===== src/rtl/decoder_3x8_buffered_if.sv =====
`default_nettype none
// ============================================================================
// Module   : decoder_3x8_buffered_if
// Purpose  : Bundles the code-input and one-hot-output handshakes of
//            decoder_3x8_buffered.
// Signals  : a,b,c      3-bit code (a = MSB, weight 4)
//            in_valid   producer presents a code
//            in_ready   decoder can accept a code
//            d0..d7     one-hot decoded lines (d0 <-> code 0)
//            out_valid  d0..d7 carry a decoded code
//            out_ready  consumer accepts the decoded code
//            xfer_cnt   completed output transfers, modulo 256
// Modports : slave  - decoder side
//            master - producer/consumer side
// Revision : 1.0 - initial release
// ============================================================================
interface decoder_3x8_buffered_if;
    logic       a;
    logic       b;
    logic       c;
    logic       in_valid;
    logic       in_ready;
    logic       d0;
    logic       d1;
    logic       d2;
    logic       d3;
    logic       d4;
    logic       d5;
    logic       d6;
    logic       d7;
    logic       out_valid;
    logic       out_ready;
    logic [7:0] xfer_cnt;

    modport slave (
        input  a, b, c, in_valid, out_ready,
        output in_ready, d0, d1, d2, d3, d4, d5, d6, d7, out_valid, xfer_cnt
    );

    modport master (
        output a, b, c, in_valid, out_ready,
        input  in_ready, d0, d1, d2, d3, d4, d5, d6, d7, out_valid, xfer_cnt
    );
endinterface
`default_nettype wire


===== src/rtl/decoder_3x8_buffered.sv =====
`default_nettype none
// ============================================================================
// Module   : decoder_3x8_buffered
// Purpose  : Registered 3-to-8 decoder behind a 2-entry FIFO with valid/ready
//            handshakes on both sides and an 8-bit output-transfer counter.
// Ports    : clk    - clock, rising edge
//            rst_n  - asynchronous active-low reset
//            bus    - decoder_3x8_buffered_if.slave (code in, one-hot out,
//                     handshakes, xfer_cnt)
// Config   : DECODER_3X8_HOLD_EN - when defined, d0..d7 keep the last popped
//            code's one-hot value while out_valid = 0 (all zero after reset);
//            otherwise d0..d7 are zero whenever out_valid = 0.
// Revision : 1.0 - initial release
// ============================================================================
module decoder_3x8_buffered (
    input  logic                         clk,
    input  logic                         rst_n,
    decoder_3x8_buffered_if.slave        bus
);

    typedef enum logic [1:0] {
        EMPTY = 2'd0,
        ONE   = 2'd1,
        FULL  = 2'd2
    } state_t;

    state_t     state_q, state_d;
    logic       wr_ptr_q, wr_ptr_d;
    logic       rd_ptr_q, rd_ptr_d;
    logic [2:0] mem0_q, mem1_q;
    logic [7:0] xfer_q, xfer_d;

    logic       w_in_ready;
    logic       w_out_valid;
    logic       w_push;
    logic       w_pop;
    logic [2:0] w_code;
    logic [2:0] w_head;
    logic [7:0] w_head_onehot;
    logic [7:0] w_lines;

    // Handshake outputs come straight from the registered state.
    assign w_in_ready  = (state_q != FULL);
    assign w_out_valid = (state_q != EMPTY);
    assign w_push      = bus.in_valid && w_in_ready;
    assign w_pop       = w_out_valid && bus.out_ready;
    assign w_code      = {bus.a, bus.b, bus.c};

    assign w_head        = rd_ptr_q ? mem1_q : mem0_q;
    assign w_head_onehot = 8'd1 << w_head;

    // Next-state logic for occupancy and pointers.
    always_comb begin
        state_d  = state_q;
        wr_ptr_d = wr_ptr_q;
        rd_ptr_d = rd_ptr_q;
        xfer_d   = xfer_q;

        if (w_push) begin
            wr_ptr_d = ~wr_ptr_q;
        end
        if (w_pop) begin
            rd_ptr_d = ~rd_ptr_q;
            xfer_d   = xfer_q + 8'd1;
        end

        case (state_q)
            EMPTY: if (w_push)                state_d = ONE;
            ONE: begin
                if (w_push && !w_pop)         state_d = FULL;
                else if (w_pop && !w_push)    state_d = EMPTY;
            end
            FULL:  if (w_pop)                 state_d = ONE;
            default:                          state_d = EMPTY;
        endcase
    end

    always_ff @(posedge clk or negedge rst_n) begin
        if (!rst_n) begin
            state_q  <= EMPTY;
            wr_ptr_q <= 1'b0;
            rd_ptr_q <= 1'b0;
            xfer_q   <= 8'd0;
        end else begin
            state_q  <= state_d;
            wr_ptr_q <= wr_ptr_d;
            rd_ptr_q <= rd_ptr_d;
            xfer_q   <= xfer_d;
        end
    end

    // Storage: the write pointer selects the slot; a push never targets the
    // head slot while it is occupied because in_ready is low when FULL.
    always_ff @(posedge clk or negedge rst_n) begin
        if (!rst_n) begin
            mem0_q <= 3'd0;
            mem1_q <= 3'd0;
        end else if (w_push) begin
            if (wr_ptr_q) mem1_q <= w_code;
            else          mem0_q <= w_code;
        end
    end

`ifdef DECODER_3X8_HOLD_EN
    logic [7:0] last_q;

    // Remember the one-hot value of each code as it leaves the buffer.
    always_ff @(posedge clk or negedge rst_n) begin
        if (!rst_n) begin
            last_q <= 8'd0;
        end else if (w_pop) begin
            last_q <= w_head_onehot;
        end
    end

    assign w_lines = w_out_valid ? w_head_onehot : last_q;
`else
    assign w_lines = w_out_valid ? w_head_onehot : 8'd0;
`endif

    assign bus.in_ready  = w_in_ready;
    assign bus.out_valid = w_out_valid;
    assign bus.xfer_cnt  = xfer_q;
    assign bus.d0        = w_lines[0];
    assign bus.d1        = w_lines[1];
    assign bus.d2        = w_lines[2];
    assign bus.d3        = w_lines[3];
    assign bus.d4        = w_lines[4];
    assign bus.d5        = w_lines[5];
    assign bus.d6        = w_lines[6];
    assign bus.d7        = w_lines[7];

endmodule
`default_nettype wire


===== src/flat_wrapper.sv =====
// flat-port wrapper written by rule: the top's interface ports become plain ports
module decoder_3x8_buffered_flat 
  (clk, rst_n, bus_a, bus_b, bus_c, bus_in_valid, bus_out_ready, bus_in_ready, bus_d0, bus_d1, bus_d2, bus_d3, bus_d4, bus_d5, bus_d6, bus_d7, bus_out_valid, bus_xfer_cnt);
  decoder_3x8_buffered_if bus_i ();
  input  logic clk;
  input  logic rst_n;
  input wire logic [$bits(bus_i.a)-1:0] bus_a;
  input wire logic [$bits(bus_i.b)-1:0] bus_b;
  input wire logic [$bits(bus_i.c)-1:0] bus_c;
  input wire logic [$bits(bus_i.in_valid)-1:0] bus_in_valid;
  input wire logic [$bits(bus_i.out_ready)-1:0] bus_out_ready;
  output wire logic [$bits(bus_i.in_ready)-1:0] bus_in_ready;
  output wire logic [$bits(bus_i.d0)-1:0] bus_d0;
  output wire logic [$bits(bus_i.d1)-1:0] bus_d1;
  output wire logic [$bits(bus_i.d2)-1:0] bus_d2;
  output wire logic [$bits(bus_i.d3)-1:0] bus_d3;
  output wire logic [$bits(bus_i.d4)-1:0] bus_d4;
  output wire logic [$bits(bus_i.d5)-1:0] bus_d5;
  output wire logic [$bits(bus_i.d6)-1:0] bus_d6;
  output wire logic [$bits(bus_i.d7)-1:0] bus_d7;
  output wire logic [$bits(bus_i.out_valid)-1:0] bus_out_valid;
  output wire logic [$bits(bus_i.xfer_cnt)-1:0] bus_xfer_cnt;
  assign bus_i.a = bus_a;
  assign bus_i.b = bus_b;
  assign bus_i.c = bus_c;
  assign bus_i.in_valid = bus_in_valid;
  assign bus_i.out_ready = bus_out_ready;
  assign bus_in_ready = bus_i.in_ready;
  assign bus_d0 = bus_i.d0;
  assign bus_d1 = bus_i.d1;
  assign bus_d2 = bus_i.d2;
  assign bus_d3 = bus_i.d3;
  assign bus_d4 = bus_i.d4;
  assign bus_d5 = bus_i.d5;
  assign bus_d6 = bus_i.d6;
  assign bus_d7 = bus_i.d7;
  assign bus_out_valid = bus_i.out_valid;
  assign bus_xfer_cnt = bus_i.xfer_cnt;
  decoder_3x8_buffered u_core (.clk(clk), .rst_n(rst_n), .bus(bus_i));
endmodule

===== config.mk =====
export PLATFORM = asap7
export DESIGN_NAME = decoder_3x8_buffered_flat
export DESIGN_NICKNAME = d
export VERILOG_FILES = /design/src/rtl/decoder_3x8_buffered_if.sv /design/src/rtl/decoder_3x8_buffered.sv /design/src/flat_wrapper.sv
export SDC_FILE = /design/constraint.sdc
export NUM_CORES = 1
export LEC_CHECK = 0
export BUFFER_PORTS_ARGS = -buffer_cell BUFx2_ASAP7_75t_R
export CAP_MARGIN = 20
export CORE_MARGIN = 1
export CORE_UTILIZATION = 40
export CORNER = BC
export CTS_BUF_LIST = BUFx16f_ASAP7_75t_R
export DETAILED_ROUTE_END_ITERATION = 8
export MAX_ROUTING_LAYER = M5
export PLACE_DENSITY_LB_ADDON = 0.3
export SETUP_SLACK_MARGIN = 2.0
export SYNTH_ARGS = -nofsm -noshare
export SYNTH_HDL_FRONTEND = slang
export SYNTH_SLANG_ARGS = --single-unit
export TNS_END_PERCENT = 10

===== constraint.sdc =====
# times in ps, capacitances in fF
create_clock -name clk -period 350 [get_ports clk]
set_clock_uncertainty 5 [all_clocks]
set_input_delay 35 -clock clk [delete_from_list [all_inputs] [get_ports clk]]
set_output_delay 35 -clock clk [all_outputs]
set_load 0.5 [all_outputs]

==> impl_metrics.py, run 1 <==
metrics = {
    "global_routing": {
        "grt_max_degree": 19,
        "first_global_vias": 1012,
        "grt_overflow": 0,
        "grt_usage_pct": 7.19,
        "grt_first_pass_wirelength_um": 416,
    },
    "sta": {
        "relSlewSlack_pct": 81.9,
        "fmax_mhz": 4610,
        "slew_viol_final": 0,
        "hold_viol_final": 0,
        "post-route-min-period_ps": 217,
        "setup_tns_ps": 0,
        "rsz0062_at_grt": "no",
        "tightestPinTransition_ps": 58.1,
        "setup_violations": 0,
        "min_period_over_period_pct": 62.0,
    },
    "detailed_routing": {
        "dr_wl_m4_um": 17,
        "avgRoutedWirePerCell_um": 1.35,
        "via_per_inst": 5.41,
        "wl_m2_um": 87,
        "ant_nets": 0,
        "via_count": 1006,
        "route.detailed.drc": 0,
        "m3WireLength_um": 127,
        "drt-pass1-iter-count": 2,
        "drtIter0Drc": 7,
        "wl_um": 252,
    },
    "clock_tree": {
        "clk_path_buf_depth": 2,
        "cts_made_buffers": 3,
        "h-tree-depth": 1,
        "cts_setup_buffers": 0,
        "cts_sinks": 18,
        "cts_resized": 0,
        "cts_hold_buffers": 0,
        "cts-root-buf": "BUFx16f",
        "insertion_delay_ps": 28,
        "clk_pin_slew_worst_paths_ps": 8,
        "cts_tree": "done",
    },
    "synthesis": {
        "synth_cell_type_count": 20,
        "ys_seq_area_share_pct": 47.8,
        "synth-seq-cells": 18,
        "syn-cell-area_sq_um": 14.3,
        "syn_inst": 102,
        "yosys_warnings": 1,
        "postSynthAreaPerCell_sq_um": 0.140,
    },
    "setup_path": {
        "crit_type": "reg2out",
        "worstPathCellList": "AND2x2, AO21x1, AND2x2, AND2x2, BUFx2",
        "endpoint": "bus_d2",
        "start_kind": "flop",
        "worstSetupEndpointType": "primary output",
        "slowest_stage": "DFFASRHQNx1",
        "r2r_slack_ps": 184,
        "cp_common_cell": "AND2x2",
        "worstRegToRegCells": 4,
        "crit_path_start": "u_core.rd_ptr_q",
        "required_ps": 310,
        "r2r_start": "u_core.bus.xfer_cnt[4]",
        "critPathArrivalTime_ps": 177,
        "critPathMaxFanout": 8,
        "timing.rr.end": "u_core.bus.xfer_cnt[7]",
        "critPathMaxStageDelay_ps": 58,
    },
    "placed_design": {
        "place.gp.congestion": 0.519,
        "place_area_sq_um": 17.8,
        "io_buffer_count": 24,
        "hpwl_um": 203,
        "placed_cells": 182,
    },
    "cells_and_area": {
        "antenna_cells": 0,
        "area_delta_synth_final_pct": 31.6,
        "fillers": 207,
        "postLayoutCoreUtil_pct": 55.8,
        "layout-drive-gt1-share_pct": 37.5,
        "design_area_sq_um": 18.8,
        "final_cells": 186,
        "num-nets-final": 152,
    },
    "die": {
        "ios": 25,
        "dieWidth_um": 7.98,
        "die-area_sq_um": 63.6,
        "num_rows": 21,
        "initial_utilization_pct": 42.4,
        "core_sq_um": 33.7,
        "die_h_um": 7.98,
    },
    "run": {
        "maxCapViolations": 0,
    },
    "status": {
        "outcome": "finished clean",
    },
    "power": {
        "ir_drop_mv": 5.09,
        "leakage_nw": 9.39,
        "powerDensity_nw_per_um2": 23700,
    },
    "min_path": {
        "min_path_type": "in2async",
    },
}
## layout by cell type, fill, tap and decap left out, drive strengths merged
cell type and n:
XNOR2 8, OR3 3, AND3 3, OAI21 2
NAND2 5, AO21 7, OA211 2, OR5 2
TIEHI 18, AND2 12, DFFASRHQN 18, OA21 3
AOI21 1, NOR2 10, BUF 27, AO32 4
INV 19
## routing by layer
| metal | share of wire [%] | global-route usage [%] |
|---|---|---|
| M2 | 35 | 10.0 |
| M3 | 50 | 11.6 |
| M4 | 6.7 | 1.57 |
| M5 | 7.9 | 3.88 |
| M6 | 0 | - |
| M7 | 0 | - |
## cell usage after synthesis (all sizes together)
library cell	number	area, sq um
AOI21	1	0.117
NOR2	10	0.875
INV	18	0.802
AO32	4	0.467
OA211	2	0.233
AND3	3	0.262
XNOR2	8	1.30
DFFASRHQN	18	6.82
AND2	12	1.05
BUF	3	0.219
OA21	3	0.306
OR3	3	0.277
OAI21	2	0.233
AO21	7	0.612
NAND2	5	0.437
TIEHI	1	0.0437
OR5	2	0.233
## worst min path at each step
stage / from / to / slack (ps) / cells past startpoint
2_1_floorplan: rst_n / u_core.bus.xfer_cnt[0] / 13 / 0
3_3_place_gp: u_core.bus.xfer_cnt[7] / u_core.bus.xfer_cnt[7] / 37 / 2
3_5_place_dp: u_core.bus.xfer_cnt[7] / u_core.bus.xfer_cnt[7] / 37 / 2
4_1_cts: rst_n / u_core.bus.xfer_cnt[3] / 9 / 1
5_1_grt: rst_n / u_core.bus.xfer_cnt[3] / 9 / 1
6_report: rst_n / u_core.bus.xfer_cnt[3] / 8 / 1
## power breakdown
| part | switching (mW) | internal (mW) |
|---|---|---|
| clock network | 0.0326 | 0.0791 |
| registers | 0.0359 | 0.124 |
| logic | 0.0717 | 0.102 |
| total | 0.140 | 0.306 |
## layout make-up
class	instances	area (sq um)	share of cell area, %
sequential	18	6.82	36.3
multi-input combinational	62	6.40	34.0
timing repair buffer	24	1.75	9.30
tap	42	1.22	6.51
clock buffer	3	0.962	5.12
inverter	18	0.802	4.26
tie	18	0.787	4.19
clock inverter	1	0.0583	0.310
## state kept, by name, summed over array words and instances, names as in the netlist
signal,flops
u_core.wr_ptr_q,1
u_core.mem1_q,3
u_core.rd_ptr_q,1
u_core.state_q,2
u_core.bus.xfer_cnt,8
u_core.mem0_q,3
## critical path: cells and delay by family (launching register included)
family / cells / cell delay, ps
buffers and inverters: 1 / 12
and+or+nand+nor: 3 / 55
AOI/OAI and AO/OA: 1 / 22
DFF: 1 / 58
## cells by family after synthesis
group / after synthesis / share of synthesized area, %
other: 1 / 0.306
buffers and inverters: 21 / 7.14
xor gates and xnor gates: 8 / 9.08
DFF: 18 / 47.8
AOI/OAI and AO/OA: 19 / 13.8
and+or+nand+nor: 35 / 21.9
## per-stage QoR
stage | worst slack [ps] | total power, mW | hold slack [ps]
floorplan | 186 | 0.290 | 13.1
global placement | 167 | 0.333 | 36.8
detailed placement | 165 | 0.336 | 37.2
CTS | 133 | 0.448 | 8.71
global route | 127 | 0.460 | 9.19
finish | 133 | 0.446 | 8.45
No activity file was read; power rests on OpenSTA's default activity.
==> inputs of run 2 (changes only) <==
- clock period: 350 -> 230 ps (I/O delays scaled with it)
==> run 2 against run 1 <==
Compared with the run above:
- utilization grew 0.22 points
- first-iteration DRC count grew 43%
- via count shrank 0.50%
- final cell count grew 0.54%
- critical endpoint is now bus_d6
- largest cell class unchanged
==> impl_metrics.py, run 2 (synthesis results as in run 1) <==
metrics = {
    "detailed_routing": {
        "drt-pass1-iter-count": 2,
        "ant_nets": 0,
        "via_count": 1001,
        "drtIter0Drc": 10,
        "avgRoutedWirePerCell_um": 1.34,
        "via_per_inst": 5.35,
        "route.detailed.drc": 0,
        "wl_um": 251,
    },
    "setup_path": {
        "critPathMaxFanout": 8,
        "critPathArrivalTime_ps": 177,
        "timing.rr.end": "u_core.bus.xfer_cnt[7]",
        "worstRegToRegCells": 4,
        "required_ps": 202,
        "r2r_start": "u_core.bus.xfer_cnt[4]",
        "r2r_slack_ps": 63,
        "worstSetupEndpointType": "primary output",
        "start_kind": "flop",
        "crit_type": "reg2out",
    },
    "die": {
        "core_sq_um": 33.7,
        "initial_utilization_pct": 42.4,
        "dieWidth_um": 7.98,
        "die_h_um": 7.98,
        "ios": 25,
        "num_rows": 21,
        "die-area_sq_um": 63.6,
    },
    "power": {
        "powerDensity_nw_per_um2": 35900,
        "p_total_uw": 679,
        "leakage_nw": 9.43,
        "ir_drop_mv": 7.85,
    },
    "global_routing": {
        "grt_usage_pct": 7.12,
        "grt_first_pass_wirelength_um": 409,
        "first_global_vias": 993,
        "grt_max_degree": 19,
        "grt_overflow": 0,
    },
    "clock_tree": {
        "clk_path_buf_depth": 2,
        "h-tree-depth": 1,
        "cts_resized": 0,
        "cts_made_buffers": 3,
        "clk_pin_slew_worst_paths_ps": 8,
        "cts-root-buf": "BUFx16f",
        "cts_sinks": 18,
        "insertion_delay_ps": 29,
        "cts_tree": "done",
        "cts_hold_buffers": 1,
        "cts_setup_buffers": 0,
    },
    "cells_and_area": {
        "design_area_sq_um": 18.9,
        "final_common_cell": "BUFx2",
        "fillers": 202,
        "multiInputGateArea_sq_um": 6.40,
        "area_delta_synth_final_pct": 32.1,
        "antenna_cells": 0,
        "num-nets-final": 153,
        "layout_common_cells": "BUFx2, DFFASRHQNx1, TIEHIx1, INVx1, AND2x2",
        "largest_reg_flops": 8,
        "register_area_sq_um": 6.82,
        "layout-drive-gt1-share_pct": 37.9,
    },
    "min_path": {
        "min_path_type": "in2reg",
        "whs_path_depth": 2,
        "hold_end": "u_core.state_q[1]",
        "hold_start": "bus_out_ready",
    },
    "sta": {
        "setup_slack_ps": 24.6,
        "fmax_mhz": 4870,
        "tightestPinTransition_ps": 59.2,
        "setup_violations": 0,
        "min_period_over_period_pct": 89.3,
        "hold_viol_final": 0,
        "post-route-min-period_ps": 205,
        "rsz0062_at_grt": "no",
        "relSlewSlack_pct": 81.5,
        "setup_tns_ps": 0,
        "slew_viol_final": 0,
    },
    "placed_design": {
        "place.gp.congestion": 0.519,
        "place_area_sq_um": 17.8,
        "io_buffer_count": 24,
        "hpwl_um": 203,
        "pre_cts_slack_ps": 56.5,
    },
    "run": {
        "maxCapViolations": 0,
    },
    "status": {
        "outcome": "finished clean",
    },
}
-- run 2: changes by cell type in the layout (fill, tap and decap cells not counted) --
cell | before | now
BUFx2 | 24 | 25
-- run 2: worst max-delay path by stage --
stage	start	endpoint	slack, ps	cells after the start
global placement	u_core.rd_ptr_q	bus_d2	59	5
floorplan	u_core.bus.xfer_cnt[4]	u_core.bus.xfer_cnt[7]	69	4
finish	u_core.rd_ptr_q	bus_d6	25	5
CTS	u_core.rd_ptr_q	bus_d6	25	5
global route	u_core.rd_ptr_q	bus_d4	19	5
detailed placement	u_core.rd_ptr_q	bus_d6	57	5
-- run 2: per-stage QoR --
| step | util, % | cells | hold slack, ps |
|---|---|---|---|
| after floorplan | - | 119 | 1.10 |
| after global placement | 52.8 | 182 | 26.6 |
| after detailed placement | 52.8 | 182 | 25.7 |
| after CTS | 56.1 | 187 | 3.19 |
| after global routing | 56.1 | 187 | 3.83 |
| final | 56.1 | 187 | 3.72 |
-- run 2: power breakdown --
group	internal (mW)	leakage, nW	switching [mW]
sequential	0.189	2.11	0.0546
combinational	0.156	6.31	0.109
clock	0.120	1.01	0.0493
total	0.466	9.43	0.213
-- run 2: critical path: stages, from the launching register on --
cell,delay [ps]
DFFASRHQNx1,58
AND2x2,23
AO21x1,22
NOR2x1,16
AND2x2,16
BUFx2,12
-- run 2: routing by layer --
| layer | vias up | track usage (%) | routed length, um |
|---|---|---|---|
| M1 | 390 | - | - |
| M2 | 534 | 10.3 | 90 |
| M5 | 0 | 3.74 | 19 |
| M4 | 23 | 1.57 | 16 |
| M3 | 54 | 11.2 | 124 |
| M6 | 0 | - | 0 |
| M7 | - | - | 0 |
-- run 2: cell type report --
| cell class | count | share of cell area [%] |
|---|---|---|
| Timing Repair Buffer | 25 | 9.65 |
| Inverter | 18 | 4.25 |
| Tap cell | 42 | 6.49 |
| Sequential cell | 18 | 36.1 |
| Clock inverter | 1 | 0.309 |
| Tie cell | 18 | 4.17 |
| Multi-Input combinational cell | 62 | 33.9 |
| Clock buffer | 3 | 5.10 |
==> inputs of run 3 (changes only) <==
- CTS_BUF_LIST: BUFx16f_ASAP7_75t_R -> BUFx8_ASAP7_75t_R
==> run 3 against run 2 <==
Compared with the run above:
- fmax shrank 2.4%
- first-iteration DRC count grew 60%
- critical path depth is the same
- via count grew 2.3%
- setup slack lost 5.0 ps
- die area is the same
- clock-buffer cell count grew 1
- largest cell class unchanged
==> impl_metrics.py, run 3 (synthesis results as in run 1) <==
metrics = {
    "sta": {
        "rsz0062_at_grt": "no",
        "fmax_mhz": 4750,
        "setup_tns_ps": 0,
        "tightestPinTransition_ps": 59.2,
        "setup_slack_ps": 19.6,
        "timing.hold.ws_ps": 1.79,
        "hold_viol_final": 0,
        "min_period_over_period_pct": 91.5,
        "setup_violations": 0,
        "relSlewSlack_pct": 81.5,
        "post-route-min-period_ps": 210,
        "slew_viol_final": 0,
    },
    "cells_and_area": {
        "fillers": 211,
        "final_common_cell": "BUFx2",
        "postLayoutCoreUtil_pct": 56.0,
        "final_cells": 191,
        "largest_reg_flops": 8,
        "num-nets-final": 157,
        "multiInputGateArea_sq_um": 6.40,
        "layout-drive-gt1-share_pct": 39.6,
        "area_delta_synth_final_pct": 31.9,
        "antenna_cells": 0,
        "layout_common_cells": "BUFx2, DFFASRHQNx1, TIEHIx1, INVx1, AND2x2",
        "design_area_sq_um": 18.9,
        "register_area_sq_um": 6.82,
    },
    "power": {
        "pwr-share-seq_pct": 38.8,
        "powerDensity_nw_per_um2": 33200,
        "ir_drop_mv": 7.54,
        "p_int_uw": 424,
        "switching_share_pct": 32.3,
        "p_sw_uw": 202,
        "comb_power_share_pct": 42.5,
        "p_total_uw": 626,
        "leakage_nw": 9.21,
        "clock_power_share_pct": 18.7,
    },
    "detailed_routing": {
        "route.detailed.drc": 0,
        "ant_nets": 0,
        "via_per_inst": 5.36,
        "drt-pass1-iter-count": 2,
        "avgRoutedWirePerCell_um": 1.28,
        "via_count": 1024,
        "wl_um": 244,
        "drtIter0Drc": 16,
    },
    "setup_path": {
        "worstSetupEndpointType": "primary output",
        "crit_path_start": "u_core.rd_ptr_q",
        "worstPathCellList": "AND2x2, AO21x1, NOR2x1, AND2x2, BUFx2",
        "critPathMaxFanout": 8,
        "r2r_start": "u_core.bus.xfer_cnt[4]",
        "start_kind": "flop",
        "cp_common_cell": "AND2x2",
        "critPathArrivalTime_ps": 182,
        "crit_family": "flip-flops",
        "crit_type": "reg2out",
        "critPathMaxStageDelay_ps": 59,
        "r2r_slack_ps": 63,
        "slowest_stage": "DFFASRHQNx1",
        "critical_path_buf_inv_count": 1,
        "required_ps": 202,
    },
    "placed_design": {
        "place.gp.congestion": 0.519,
        "io_buffer_count": 24,
        "place_area_sq_um": 17.8,
        "placed_cells": 182,
        "hpwl_um": 203,
        "pre_cts_slack_ps": 56.5,
    },
    "clock_tree": {
        "cts_resized": 0,
        "insertion_delay_ps": 33,
        "clk_path_buf_depth": 2,
        "cts_tree": "done",
        "cts_sinks": 18,
        "clk_pin_slew_worst_paths_ps": 11,
        "cts_made_buffers": 3,
        "h-tree-depth": 1,
        "cts-root-buf": "BUFx8",
    },
    "min_path": {
        "min_path_type": "in2async",
    },
    "die": {
        "die_h_um": 7.98,
        "dieWidth_um": 7.98,
        "ios": 25,
        "initial_utilization_pct": 42.4,
        "num_rows": 21,
        "die-area_sq_um": 63.6,
        "core_sq_um": 33.7,
    },
    "global_routing": {
        "grtUsagem2_pct": 10.2,
        "top_usage_layer": "M3",
        "grt_max_degree": 19,
        "grt_usage_pct": 6.93,
        "use_m4_pct": 1.91,
        "grt_first_pass_wirelength_um": 403,
        "use_m3_pct": 11.0,
        "grt_overflow": 0,
        "first_global_vias": 1002,
    },
    "status": {
        "outcome": "finished clean",
    },
    "run": {
        "maxCapViolations": 0,
    },
}
## run 3: changes by cell type in the layout (fill, tap and decap cells not counted)
cell     before  now
BUFx8         0    4
INVx2         2    1
BUFx16f       3    0
BUFx2        25   29
## run 3: power by group through the flow
| stage | clock network, mW | logic, mW | registers [mW] |
|---|---|---|---|
| after floorplan | 0 | 0.210 | 0.232 |
| after global placement | 0 | 0.263 | 0.244 |
| after detailed placement | 0 | 0.266 | 0.245 |
| after CTS | 0.118 | 0.268 | 0.243 |
| after global routing | 0.123 | 0.279 | 0.247 |
| final | 0.117 | 0.266 | 0.243 |
## run 3: cell type report
| cell class | instances | area share [%] |
|---|---|---|
| inverter | 18 | 4.25 |
| clock buffer | 4 | 3.71 |
| tap | 42 | 6.50 |
| sequential | 18 | 36.2 |
| tie | 18 | 4.18 |
| timing repair buffer | 29 | 11.2 |
| multi-input combinational | 62 | 34.0 |
## run 3: what timing repair did
item	in CTS	in global routing
endpoints found under the hold margin	24	0
setup buffers	0	0
hold buffers	5	0
## run 3: worst paths after layout
path	depth (start not counted)	endpoint
setup / recovery	5	bus_d4
hold / removal	2	u_core.bus.xfer_cnt[3]
setup reg to reg	4	u_core.bus.xfer_cnt[7]
hold reg to reg	2	u_core.bus.xfer_cnt[7]
max in group asynchronous	2	u_core.mem0_q[1]
min in group clk	3	u_core.wr_ptr_q
## run 3: per-layer routing
metal,part of all wire [%],routed length [um]
M7,0,0
M2,35,86
M5,7.4,18
M6,0,0
M4,7.8,19
M3,48,118
